### config.mk
export PLATFORM = asap7
export DESIGN_NAME = addr_nibble_serial
export DESIGN_NICKNAME = d
export VERILOG_FILES = /design/src/rtl/addr_pkg.sv /design/src/rtl/nibble_add4u.sv /design/src/rtl/addr_nibble_serial.sv
export SDC_FILE = /design/constraint.sdc
export NUM_CORES = 1
export LEC_CHECK = 0
export ABC_CLOCK_PERIOD_IN_PS = 260
export BUFFER_PORTS_ARGS = -buffer_cell BUFx3_ASAP7_75t_R
export CAP_MARGIN = 20
export CORE_MARGIN = 1
export CORE_UTILIZATION = 46
export CORNER = BC
export DETAILED_ROUTE_END_ITERATION = 16
export GPL_TIMING_DRIVEN = 0
export PLACE_DENSITY = 0.74
export SETUP_SLACK_MARGIN = 20.0
export SKIP_LAST_GASP = 1
export SYNTH_ARGS = -nofsm -noshare
export SYNTH_HDL_FRONTEND = slang
export SYNTH_SLANG_ARGS = --single-unit
### constraint.sdc
# times in ps, capacitances in fF
create_clock -name clk -period 260 [get_ports clk]
set_input_delay 26 -clock clk [delete_from_list [all_inputs] [get_ports clk]]
set_output_delay 26 -clock clk [all_outputs]
set_load 1 [all_outputs]
### src/rtl/addr_pkg.sv
// Shared definitions for the nibble-serial adder: FSM states, slice width and
// the nibble-select helper used to feed the single adder slice.
package addr_pkg;

    localparam int NIBBLE = 4;
    // Widest operand the nibble helper can index into.
    localparam int MAXW   = 64;

    typedef enum logic [1:0] {
        S_IDLE = 2'd0,
        S_RUN  = 2'd1,
        S_DONE = 2'd2
    } state_e;

    // Returns nibble number idx of vec (idx 0 = least significant nibble).
    function automatic logic [NIBBLE-1:0] nib(input logic [MAXW-1:0] vec,
                                              input int unsigned    idx);
        return vec[NIBBLE*idx +: NIBBLE];
    endfunction

endpackage

### src/rtl/nibble_add4u.sv
// Combinational 4-bit unsigned adder slice: {carry, sum} = a + b + cin.
module nibble_add4u
    import addr_pkg::*;
(
    input  logic [NIBBLE-1:0] a,
    input  logic [NIBBLE-1:0] b,
    input  logic              cin,
    output logic [NIBBLE:0]   s
);

    assign s = {1'b0, a} + {1'b0, b} + {{NIBBLE{1'b0}}, cin};

endmodule

### src/rtl/addr_nibble_serial.sv
// Multi-cycle unsigned adder: one nibble per clock through a single 4-bit
// slice, registered carry between nibbles, valid/ready on both sides.
// WIDTH must be a multiple of 4, at least 8 and at most MAXW.
module addr_nibble_serial
    import addr_pkg::*;
#(
    parameter int WIDTH = 16
) (
    input  logic             clk,
    input  logic             rst_n,
    input  logic             in_valid,
    output logic             in_ready,
    input  logic [WIDTH-1:0] a,
    input  logic [WIDTH-1:0] b,
    input  logic             cin,
    output logic             out_valid,
    input  logic             out_ready,
    output logic [WIDTH-1:0] sum,
    output logic             cout,
    output logic             busy
);

    localparam int NIB  = WIDTH / NIBBLE;
    localparam int IDXW = $clog2(NIB);

    state_e             state, state_nx;
    logic [WIDTH-1:0]   a_q, b_q, sum_q;
    logic               carry_q, cout_q;
    logic [IDXW-1:0]    idx;
    logic               accept, last;
    logic [NIBBLE-1:0]  nib_a, nib_b;
    logic [NIBBLE:0]    slice;

    // Ready is masked by reset so nothing is accepted while rst_n is low.
    assign in_ready = (state == S_IDLE) && rst_n;
    assign accept   = in_valid && in_ready;
    assign last     = (idx == IDXW'(NIB - 1));

    // Operand nibble mux feeding the one shared slice.
    assign nib_a = nib(MAXW'(a_q), 32'(idx));
    assign nib_b = nib(MAXW'(b_q), 32'(idx));

    nibble_add4u u_slice (
        .a   (nib_a),
        .b   (nib_b),
        .cin (carry_q),
        .s   (slice)
    );

    assign sum  = sum_q;
    assign cout = cout_q;

    // State register.
    always_ff @(posedge clk or negedge rst_n) begin
        if (!rst_n) state <= S_IDLE;
        else        state <= state_nx;
    end

    // Next-state and handshake outputs.
    always_comb begin
        state_nx  = state;
        out_valid = 1'b0;
        busy      = 1'b1;
        unique case (state)
            S_IDLE: begin
                busy = 1'b0;
                if (accept) state_nx = S_RUN;
            end
            S_RUN: begin
                if (last) state_nx = S_DONE;
            end
            S_DONE: begin
                out_valid = 1'b1;
                if (out_ready) state_nx = S_IDLE;
            end
            default: begin
                state_nx = S_IDLE;
                busy     = 1'b0;
            end
        endcase
    end

    // Operand capture, nibble counter, carry chain and result registers.
    // sum/cout are only written in RUN, so they hold steady through DONE.
    always_ff @(posedge clk or negedge rst_n) begin
        if (!rst_n) begin
            a_q     <= '0;
            b_q     <= '0;
            sum_q   <= '0;
            carry_q <= 1'b0;
            cout_q  <= 1'b0;
            idx     <= '0;
        end else begin
            case (state)
                S_IDLE: begin
                    if (accept) begin
                        a_q     <= a;
                        b_q     <= b;
                        carry_q <= cin;
                        idx     <= '0;
                    end
                end
                S_RUN: begin
                    sum_q[NIBBLE*idx +: NIBBLE] <= slice[NIBBLE-1:0];
                    carry_q                     <= slice[NIBBLE];
                    // idx parks at NIB-1 on the final nibble instead of wrapping.
                    if (last) cout_q <= slice[NIBBLE];
                    else      idx    <= idx + 1'b1;
                end
                default: ;
            endcase
        end
    end

endmodule

==> summary.txt, run 1 <==
Pwr
  • Clock power share: 0.076
  • P_leak: ~0.028 uW
  • NetSw: about 860 uW
  • Int Power: 1442 uW
  • Logic pwr share: 0.636
  • Switching share of power: 0.3743
  • Cell Pwr Density: slightly above 40,000 mW/mm^2
  • Power, Total: 2305 uW
  • Reg power frac: 0.288
  • Maximum vdd drop: 10,940 uV

Layout
  • Post-layout util: 0.6424
  • Syn-to-layout area delta: 34.48%
  • Share of post-route cells with drive strength above 1: 0.4209
  • Final Instance Area: roughly 56 sq um
  • Register area: around 20 sq um
  • Number of nets in the layout: approximately 490
  • Ant diodes: 0
  • Area of the multi-input gates: 17.77 sq um
  • Fillcell total: 457

Setup path
  • Worst setup EP type: flip-flop
  • Worst path required time: ~290 ps
  • Critical-path maximum fanout: 5
  • Arrival time of the worst setup path: between 300 and 400 ps
  • Max stage delay on crit path: ~48 ps
  • Setup CP Type: reg2reg
  • Startpoint Class: flip-flop
  • Slowest cell on the critical path: DFFASRHQNx1
  • Crit-path cells: BUFx6f, BUFx12f, BUFx12f, AND2x4, AO21x1, OR2x2, OA21x2, FAx1, FAx1, INVx1, MAJx2, MAJx2, AO222x2

Synthesis
  • Main synth FF type: DFFASRHQNx1
  • Cells after Synth: 283
  • Most frequent cell after synthesis: DFFASRHQNx1
  • Top cell type by total area after synthesis: DFFASRHQNx1
  • Mean Syn Cell Area: approximately 0.15 sq um
  • Post-Synthesis Cell Area: between 40 and 50 sq um
  • Synth Register Bits: between 50 and 60
  • Sequential-to-total area share from yosys stat: 0.4940
  • Async set or reset register ratio after synthesis: 1.000
  • Commonest cells in the synthesized netlist: 54 x DFFASRHQNx1, 38 x AO21x1, 35 x INVx1
  • Synth top area cells: DFFASRHQNx1 49%, AO21x1 8.0%, NOR2x1 7.2%
  • Post-synthesis cell type count: 34
  • Top cell type's share of synthesized area: 0.4940
  • Yosys warns: 1

Die
  • Ports: 57
  • Initial Util: 0.4776
  • Chip Height: about 11 microns
  • Core ar.: about 87 sq um
  • Chip Width: 11.49 microns
  • Die ar.: 132.0 sq um
  • Std-Cell Rows: 34

GRT
  • Vias in the first global route: between 2,000 and 3,000
  • GRT M3 Usage: 0.1563
  • Largest net degree at the start of global routing: 56
  • M4 GRT Util: 0.02435
  • Grt ovf: 0
  • M2 Use GR: 0.1624
  • Gr busiest metal: M2
  • First-pass GRT wire length: 1301 microns
  • Gr usage total: 0.07485

Detailed routing
  • Initial detailed-routing violation count: 40
  • Drt drc: 0
  • Pre-antenna DRT Iters: 4
  • Total wire length: 783 microns
  • Antenna-violating nets left: 0
  • Via count: 2,968
  • WL/cell: 1.515 microns
  • Via/cell ratio: about 5.7

Placement
  • DP HPWL: 561.1 microns
  • Routability cong.: about 0.53
  • Port bufs: 56
  • Area of placed instances: a little over 50 sq um

Clock tree
  • Clock Pin Slew Worst Setup and Hold Paths: 35 ps
  • CTS root buffer: BUFx2
  • CTS tree: built
  • Clk sink count: 54
  • Worst skew pair latency: between 40 and 50 ps
  • Cts bufs inserted: 5
  • H-tree Lvls: 2
  • Clk buf depth: 2

Timing
  • Max Clock Freq: 3535 MHz
  • Max transition margin: 0.5670
  • Pins Over Slew Limit: 0
  • Final Hold Viols: 0
  • Min Tclk post-route: roughly 280 ps
  • Worst Slack Setup Final: -22.92 ps
  • Clock skew: 4.741 ps
  • Final Setup Violations: 14
  • RSZ-0062 raised after global routing: yes
  • Period utilization: 1.088
  • Worst slew pin tran: about 140 ps

Worst hold path
  • Hold WC Path Type: in2reg

Outcome
  • Failing checks: setup timing
  • Outcome: finished with violations

Flow run
  • Maxcap violations: 0
power by group through the flow:
stage / combinational [uW] / clock (uW) / sequential [uW]
after global routing: 1530 / 183 / 675
after floorplan: 1110 / 0 / 660
final: 1470 / 175 / 664
after global placement: 1300 / 0 / 673
after detailed placement: 1310 / 0 / 675
after CTS: 1460 / 176 / 666
metrics by stage:
step / TNS, ps / cells / setup slack (ps) / hold WS (ps)
floorplan: -162.3 / 336 / -19.74 / 9.097
global placement: -389.1 / 460 / -39.12 / 32.07
detailed placement: -392.0 / 460 / -38.14 / 32.28
CTS: -273.5 / 516 / -25.97 / 1.832
global route: -316.9 / 517 / -28.69 / 0.05112
finish: -230.7 / 517 / -22.92 / 2.127
worst max-delay path, delay by kind of cell, from the launching register on:
kind            cells  cell delay [ps]
compound gates      3               47
fa+ha+maj           4               90
buf+inv             4               55
flops               1               48
simple gates        2               29
path summary, 6_finish.rpt:
path	from	endpoint	slack [ps]	cells past startpoint
max	idx[1]	carry_q	-23	13
min in group asynchronous	rst_n	sum[4]	2	2
max reg2reg	idx[1]	carry_q	-23	13
max in group asynchronous	rst_n	a_q[14]	216	2
min reg2reg	sum[10]	sum[10]	50	2
min	a[6]	a_q[6]	2	3
area by class of cell:
class,count,area share
Sequential cell,54,0.3673
Clock buffer,8,0.01596
Tie cell,54,0.04239
Inverter,36,0.02904
Timing Repair Buffer,105,0.1552
Buffer,17,0.03558
Multi-Input combinational cell,175,0.3189
Tap cell,68,0.03558
placed cells by master, fill, tap and decap left out, types with 2 or more instances in the layout:
| cell | Yosys | final |
|---|---|---|
| AND2x2 | 7 | 5 |
| AND2x4 | 1 | 3 |
| AND3x1 | 2 | 2 |
| AO21x1 | 38 | 38 |
| BUFx12f | 1 | 3 |
| BUFx2 | 11 | 52 |
| BUFx3 | 1 | 69 |
| BUFx4f | 2 | 2 |
| BUFx8 | 0 | 3 |
| DFFASRHQNx1 | 54 | 54 |
| FAx1 | 2 | 2 |
| INVx1 | 35 | 34 |
| MAJx2 | 2 | 2 |
| NAND2x1 | 29 | 29 |
| NOR2x1 | 34 | 34 |
| OA211x2 | 11 | 11 |
| OA21x2 | 18 | 18 |
| OA31x2 | 4 | 4 |
| OAI21x1 | 3 | 3 |
| OR2x2 | 7 | 7 |
| OR3x1 | 6 | 6 |
| TIEHIx1 | 1 | 54 |
cells by family after synthesis:
family	share of synthesized area
buffers and inverters	0.07882
AND/OR/NAND/NOR	0.2023
flip-flops	0.4940
other	0.001056
AO/OA/AOI/OAI	0.1956
XOR/XNOR	0.01196
adder cells (fa/ha/maj)	0.01619
routing by layer:
layer / wire [microns] / vias to the layer above / share of wire
M1: - / 1179 / -
M2: 283 / 1597 / 0.36
M3: 400 / 165 / 0.51
M4: 71 / 27 / 0.091
M5: 28 / 0 / 0.036
M6: 0 / 0 / 0
M7: 0 / - / 0
sequential cells by signal (all words and copies together), names as in the netlist:
register,count
carry_q,1
state,2
a_q,16
cout,1
sum,16
b_q,16
idx,2
repair_timing:
action,CTS,global route
hold endpoints to repair,36,1
pin swaps,10,9
setup buffers,12,0
setup endpoints to repair,18,18
gates resized for setup,2,1
hold buffers,36,1
Power figures use the tool's default switching activity.
==> run 2: changes to the inputs <==
--- a/config.mk
+++ b/config.mk
@@ -6,14 +6,14 @@
 export NUM_CORES = 1
 export LEC_CHECK = 0
 export ABC_CLOCK_PERIOD_IN_PS = 260
-export BUFFER_PORTS_ARGS = -buffer_cell BUFx3_ASAP7_75t_R
 export CAP_MARGIN = 20
 export CORE_MARGIN = 1
 export CORE_UTILIZATION = 46
 export CORNER = BC
 export DETAILED_ROUTE_END_ITERATION = 16
+export DONT_BUFFER_PORTS = 1
 export GPL_TIMING_DRIVEN = 0
-export PLACE_DENSITY = 0.74
+export PLACE_DENSITY = 0.68
 export SETUP_SLACK_MARGIN = 20.0
 export SKIP_LAST_GASP = 1
 export SYNTH_ARGS = -nofsm -noshare
==> run 2 against run 1 <==
Against the previous run:
- the flow still finishes with violations (setup timing)
- wire length increased by 2.3%
- fmax decreased by 0.89%
- hold slack improved by 1.4 ps
- critical path depth unchanged
- core utilization decreased by 3.6 points
- worst setup slack got worse by 2.5 ps
- highest routed layer unchanged
- via count decreased by 3.1%
- first-iteration DRC count increased by 65%
- clock skew decreased by 0.50 ps
- non-clock buffer count decreased by 26
==> summary.txt, run 2 (same netlist as run 1, synthesis figures left out) <==
Setup path
  • Crit-path cells: BUFx6f, BUFx12f, BUFx12f, AND2x4, AO21x1, OR2x2, OA21x2, FAx1, FAx1, INVx1, MAJx2, MAJx2, AO222x2 (unchanged)
  • Setup CP Type: reg2reg (unchanged)
  • Bufs and invs on worst path: 4 (unchanged)
  • Max stage delay on crit path: 47 ps (was 48 ps)
  • Top Family by Delay on Critical Path: adder cells (unchanged)
  • Worst setup EP type: flip-flop (unchanged)
  • Critical-path maximum fanout: 5 (unchanged)
  • Slowest cell on the critical path: DFFASRHQNx1 (unchanged)
  • Startpoint Class: flip-flop (unchanged)
  • Arrival time of the worst setup path: 315 ps (was 313 ps)
  • Worst path required time: 289 ps (was 290 ps)

Timing
  • Clock skew: 4.239 ps (was 4.741 ps)
  • RSZ-0062 raised after global routing: yes (unchanged)
  • Worst slew pin tran: 194.0 ps (was 138.6 ps)
  • Max transition margin: 0.3938 (was 0.5670)
  • Setup_tns: -272.0 ps (was -230.7 ps)
  • Final Setup Violations: 14 (unchanged)
  • Final Hold Viols: 0 (unchanged)
  • Max Clock Freq: 3503 MHz (was 3535 MHz)
  • Period utilization: 1.098 (was 1.088)
  • Pins Over Slew Limit: 0 (unchanged)
  • Worst Slack Setup Final: -25.46 ps (was -22.92 ps)
  • Min Tclk post-route: 285.5 ps (was 282.9 ps)

Worst hold path
  • Hold WC Path Type: in2reg (unchanged)

Layout
  • Syn-to-layout area delta: 26.88% (was 34.48%)
  • Ant diodes: 0 (unchanged)
  • Non-filler cells, final: 490 (was 517)
  • Number of nets in the layout: 461 (was 487)
  • Fillcell total: 511 (was 457)
  • Most frequent cells in the layout: 88 x BUFx2, 54 x DFFASRHQNx1, 54 x TIEHIx1 (was 69 x BUFx3, 54 x DFFASRHQNx1, 54 x TIEHIx1)
  • Commonest non-fill, non-tap cell in the layout: BUFx2 (was BUFx3)
  • Share of post-route cells with drive strength above 1: 0.3839 (was 0.4209)

GRT
  • Gr usage total: 0.07674 (was 0.07485)
  • Grt ovf: 0 (unchanged)
  • First-pass GRT wire length: 1328 microns (was 1301 microns)
  • Largest net degree at the start of global routing: 55 (was 56)
  • Vias in the first global route: 2,882 (was 2,871)

Placement
  • Port bufs: 0 (was 56)
  • Placed insts: 404 (was 460)
  • DP HPWL: 551.6 microns (was 561.1 microns)
  • Routability cong.: 0.5314 (was 0.5297)

Die
  • Initial Util: 0.4776 (unchanged)
  • Chip Width: 11.49 microns (unchanged)
  • Chip Height: 11.49 microns (unchanged)
  • Core ar.: 86.75 sq um (unchanged)
  • Die ar.: 132.0 sq um (unchanged)
  • Ports: 57 (unchanged)
  • Std-Cell Rows: 34 (unchanged)

Detailed routing
  • WL/cell: 1.635 microns (was 1.515 microns)
  • Initial detailed-routing violation count: 66 (was 40)
  • Antenna-violating nets left: 0 (unchanged)
  • Total wire length: 801 microns (was 783 microns)
  • Drt drc: 0 (unchanged)
  • Via/cell ratio: 5.871 (was 5.741)
  • Via count: 2,877 (was 2,968)
  • Pre-antenna DRT Iters: 3 (was 4)

Clock tree
  • Clock Pin Slew Worst Setup and Hold Paths: 32 ps (was 35 ps)
  • Clk sink count: 54 (unchanged)
  • Worst skew pair latency: 42 ps (was 44 ps)
  • CTS tree: built (unchanged)
  • Cts bufs inserted: 5 (unchanged)
  • H-tree Lvls: 2 (unchanged)
  • CTS root buffer: BUFx2 (unchanged)
  • Clk buf depth: 2 (unchanged)

Pwr
  • Maximum vdd drop: 8948 uV (was 10,940 uV)
  • P_leak: 0.02533 uW (was 0.02832 uW)
  • Cell Pwr Density: 42,490 mW/mm^2 (was 41,360 mW/mm^2)

Outcome
  • Outcome: finished with violations (unchanged)
  • Failing checks: setup timing (unchanged)

Flow run
  • Maxcap violations: 0 (unchanged)
==> run 2: cell types whose count changed in the layout (fill, tap and decap cells not counted) <==
cell / before / now
BUFx3: 69 / 9
BUFx2: 52 / 88
BUFx8: 3 / 0
==> run 2: area by class of cell <==
cell class,count,area [sq um],share of cell area
buffer,17,1.983,0.03771
clock buffer,7,0.5103,0.009706
inverter,36,1.618,0.03078
multi-input combinational,175,17.77,0.3380
sequential,54,20.47,0.3894
tap,68,1.983,0.03771
tie,54,2.362,0.04493
timing repair buffer,79,5.876,0.1118
==> run 2: path summary, 6_finish.rpt <==
kind | startpoint | endpoint | slack [ps] | depth (start not counted)
max | idx[1] | carry_q | -25 | 13
min | in_valid | idx[0] | 4 | 3
max reg2reg | idx[1] | carry_q | -25 | 13
min reg2reg | sum[2] | sum[2] | 49 | 2
max in group asynchronous | rst_n | b_q[14] | 206 | 1
min in group asynchronous | rst_n | sum[12] | 6 | 1
==> run 2: per-layer routing <==
| layer | track usage | vias to the layer above | routed length [microns] |
|---|---|---|---|
| M1 | - | 1125 | - |
| M2 | 0.1670 | 1571 | 301 |
| M3 | 0.1582 | 153 | 393 |
| M4 | 0.02705 | 28 | 74 |
| M5 | 0.02363 | 0 | 32 |
| M6 | 0 | 0 | 0 |
| M7 | 0 | - | 0 |
==> run 2: what timing repair did <==
action | in CTS | in global routing
endpoints found under the hold margin | 89 | 0
setup buffers | 8 | 0
resized for setup | 2 | 1
pin swaps | 7 | 4
hold buffers | 71 | 0
endpoints found under the setup margin | 18 | 18
==> run 2: tightest hold or removal path: stages <==
cell and delay, ps:
BUFx2 10, AO32x1 16, AOI22x1 8
==> run 2: power by group <==
group          internal, uW  switching, uW
sequential              544            121
clock                  36.1           91.5
combinational           792            649
==> run 2: metrics by stage <==
step,hold slack (ps),util,power [uW],worst slack (ps),area (sq um)
6_report,3.503,0.6061,2234,-25.46,52.58
5_1_grt,1.381,0.6061,2322,-33.10,52.58
4_1_cts,1.369,0.6059,2230,-25.05,52.56
3_5_place_dp,10.33,0.5314,1881,-43.02,46.10
3_3_place_gp,10.47,0.5314,1872,-43.54,46.10
2_1_floorplan,9.097,-,1771,-19.74,44.12
==> run 3: changes to the inputs <==
--- a/config.mk
+++ b/config.mk
@@ -8,12 +8,12 @@
 export ABC_CLOCK_PERIOD_IN_PS = 260
 export CAP_MARGIN = 20
 export CORE_MARGIN = 1
-export CORE_UTILIZATION = 46
+export CORE_UTILIZATION = 57
 export CORNER = BC
 export DETAILED_ROUTE_END_ITERATION = 16
 export DONT_BUFFER_PORTS = 1
 export GPL_TIMING_DRIVEN = 0
-export PLACE_DENSITY = 0.68
+export PLACE_DENSITY = 0.8
 export SETUP_SLACK_MARGIN = 20.0
 export SKIP_LAST_GASP = 1
 export SYNTH_ARGS = -nofsm -noshare
==> run 3 against run 2 <==
Against the previous run:
- the run still ends with setup timing unresolved
- highest routed layer unchanged
- largest cell class unchanged
- critical endpoint unchanged
- die area is 16% lower
- flip-flop and latch count stayed put
- largest power group unchanged
- critical path type unchanged
- hold slack worse by 1.7 ps
==> summary.txt, run 3 (same netlist as run 1, synthesis figures left out) <==
Setup path
  • Worst path required time: 289 ps (about the same)
  • Setup CP Type: reg2reg (unchanged)
  • Arrival time of the worst setup path: 314 ps (was 315 ps)
  • Path depth of the worst reg2reg path: 13 (unchanged)
  • RR Endpoint: carry_q (unchanged)
  • Worst setup EP type: flip-flop (unchanged)
  • Worst Setup SP: idx[1] (unchanged)
  • Internal reg-to-reg setup slack: -25 ps (about the same)
  • Startpoint Class: flip-flop (unchanged)
  • FF-to-FF Start: idx[1] (unchanged)
  • Critical-path maximum fanout: 5 (unchanged)

Layout
  • Share of post-route cells with drive strength above 1: 0.3839 (unchanged)
  • Non-filler cells, final: 484 (was 490)
  • Syn-to-layout area delta: 27.06% (was 26.88%)
  • Commonest non-fill, non-tap cell in the layout: BUFx2 (unchanged)
  • Post-layout util: 0.7419 (was 0.6061)
  • Number of nets in the layout: 460 (was 461)
  • Fillcell total: 354 (was 511)
  • Ant diodes: 0 (unchanged)
  • Most frequent cells in the layout: 87 x BUFx2, 54 x DFFASRHQNx1, 54 x TIEHIx1 (was 88 x BUFx2, 54 x DFFASRHQNx1, 54 x TIEHIx1)

Detailed routing
  • Pre-antenna DRT Iters: 3 (unchanged)
  • Via/cell ratio: 6.019 (was 5.871)
  • Drt drc: 0 (unchanged)
  • Initial detailed-routing violation count: 44 (was 66)
  • Antenna-violating nets left: 0 (unchanged)
  • WL/cell: 1.659 microns (was 1.635 microns)
  • Via count: 2,913 (was 2,877)
  • Total wire length: 803 microns (was 801 microns)

Placement
  • Port bufs: 0 (unchanged)
  • Placed insts: 398 (was 404)
  • DP HPWL: 551.8 microns (was 551.6 microns)
  • Routability cong.: 0.5213 (was 0.5314)

Die
  • Std-Cell Rows: 31 (was 34)
  • Die ar.: 110.8 sq um (was 132.0 sq um)
  • Chip Height: 10.53 microns (was 11.49 microns)
  • Ports: 57 (unchanged)
  • Initial Util: 0.5839 (was 0.4776)
  • Chip Width: 10.53 microns (was 11.49 microns)
  • Core ar.: 70.96 sq um (was 86.75 sq um)

Pwr
  • P_leak: 0.02560 uW (was 0.02533 uW)
  • NetSw: 871.2 uW (was 861.9 uW)
  • Cell Pwr Density: 43,280 mW/mm^2 (was 42,490 mW/mm^2)
  • Logic pwr share: 0.633 (was 0.645)
  • Switching share of power: 0.3824 (was 0.3858)
  • Maximum vdd drop: 10,470 uV (was 8948 uV)
  • Int Power: 1407 uW (was 1372 uW)
  • Clock power share: 0.074 (was 0.057)
  • Reg power frac: 0.293 (was 0.298)

Worst hold path
  • WHS Endpoint: idx[0] (unchanged)
  • WHS Path Cells: 3 (unchanged)
  • Hold WC Path Type: in2reg (unchanged)
  • Hold_sp: in_valid (unchanged)

Clock tree
  • Clock Pin Slew Worst Setup and Hold Paths: 34 ps (was 32 ps)
  • CTS root buffer: BUFx2 (unchanged)
  • Worst skew pair latency: 43 ps (was 42 ps)
  • Clk sink count: 54 (unchanged)
  • CTS tree: built (unchanged)
  • Clk buf depth: 2 (unchanged)
  • H-tree Lvls: 2 (unchanged)
  • Cts bufs inserted: 5 (unchanged)

GRT
  • First-pass GRT wire length: 1313 microns (was 1328 microns)
  • Grt ovf: 0 (unchanged)
  • Vias in the first global route: 2,886 (was 2,882)
  • Gr usage total: 0.09225 (was 0.07674)
  • Largest net degree at the start of global routing: 55 (unchanged)

Timing
  • RSZ-0062 raised after global routing: yes (unchanged)
  • Worst Slack Setup Final: -24.68 ps (was -25.46 ps)
  • Worst slew pin tran: 192.0 ps (was 194.0 ps)
  • Final Setup Violations: 14 (unchanged)
  • Min Tclk post-route: 284.7 ps (was 285.5 ps)
  • Max transition margin: 0.3999 (was 0.3938)
  • Final Hold Viols: 0 (unchanged)
  • Clock skew: 4.882 ps (was 4.239 ps)
  • Pins Over Slew Limit: 0 (unchanged)
  • Setup_tns: -254.7 ps (was -272.0 ps)
  • Max Clock Freq: 3513 MHz (was 3503 MHz)
  • Period utilization: 1.095 (was 1.098)

Outcome
  • Failing checks: setup timing (unchanged)
  • Outcome: finished with violations (unchanged)

Flow run
  • Maxcap violations: 0 (unchanged)
==> run 3: cell type report <==
class / count / area, sq um / share of cell area
Sequential cell: 54 / 20.47 / 0.3888
Multi-Input combinational cell: 175 / 17.77 / 0.3376
Timing Repair Buffer: 78 / 5.788 / 0.1099
Tie cell: 54 / 2.362 / 0.04486
Buffer: 17 / 1.983 / 0.03766
Tap cell: 62 / 1.808 / 0.03434
Inverter: 36 / 1.618 / 0.03074
Clock buffer: 8 / 0.8456 / 0.01606
==> run 3: how the worst max path moves through the flow <==
stage,cells past startpoint,to
finish,13,carry_q
global route,13,carry_q
CTS,13,carry_q
detailed placement,11,sum[13]
global placement,11,sum[13]
floorplan,12,sum[3]
==> run 3: repair_timing <==
item                       4_1_cts  5_1_grt
setup endpoints to repair       18       18
gates resized for setup          3        0
hold buffers                    71        0
setup buffers                    7        0
hold endpoints to repair        89        0
pin swaps                        7        3
==> run 3: worst max-delay path, cell delays in order (launching register included) <==
cell	delay (ps)
DFFASRHQNx1	47
BUFx6f	17
BUFx12f	13
BUFx12f	12
AND2x4	12
AO21x1	15
OR2x2	15
OA21x2	14
FAx1	33
FAx1	19
INVx1	14
MAJx2	20
MAJx2	19
AO222x2	20
==> run 3: power by group through the flow <==
stage / sequential, uW / combinational (uW) / clock [uW]
after floorplan: 660 / 1110 / 0
after global placement: 672 / 1190 / 0
after detailed placement: 675 / 1210 / 0
after CTS: 667 / 1440 / 171
after global routing: 677 / 1500 / 178
final: 667 / 1440 / 169
==> run 3: layer usage <==
metal  global-route usage  wire length [microns]
M7                      0                      0
M6                      0                      0
M5                0.02409                     28
M4                0.03711                    101
M3                 0.1975                    405
M2                 0.1910                    268
==> run 3: metrics by stage <==
stage	hold slack (ps)	area [sq um]	setup slack [ps]	total power, uW
3_3_place_gp	10.47	45.93	-41.27	1867
5_1_grt	0.5554	52.65	-31.58	2351
2_1_floorplan	9.097	44.12	-19.74	1771
4_1_cts	1.259	52.65	-24.22	2275
3_5_place_dp	10.28	45.93	-41.87	1883
6_report	1.850	52.65	-24.68	2279
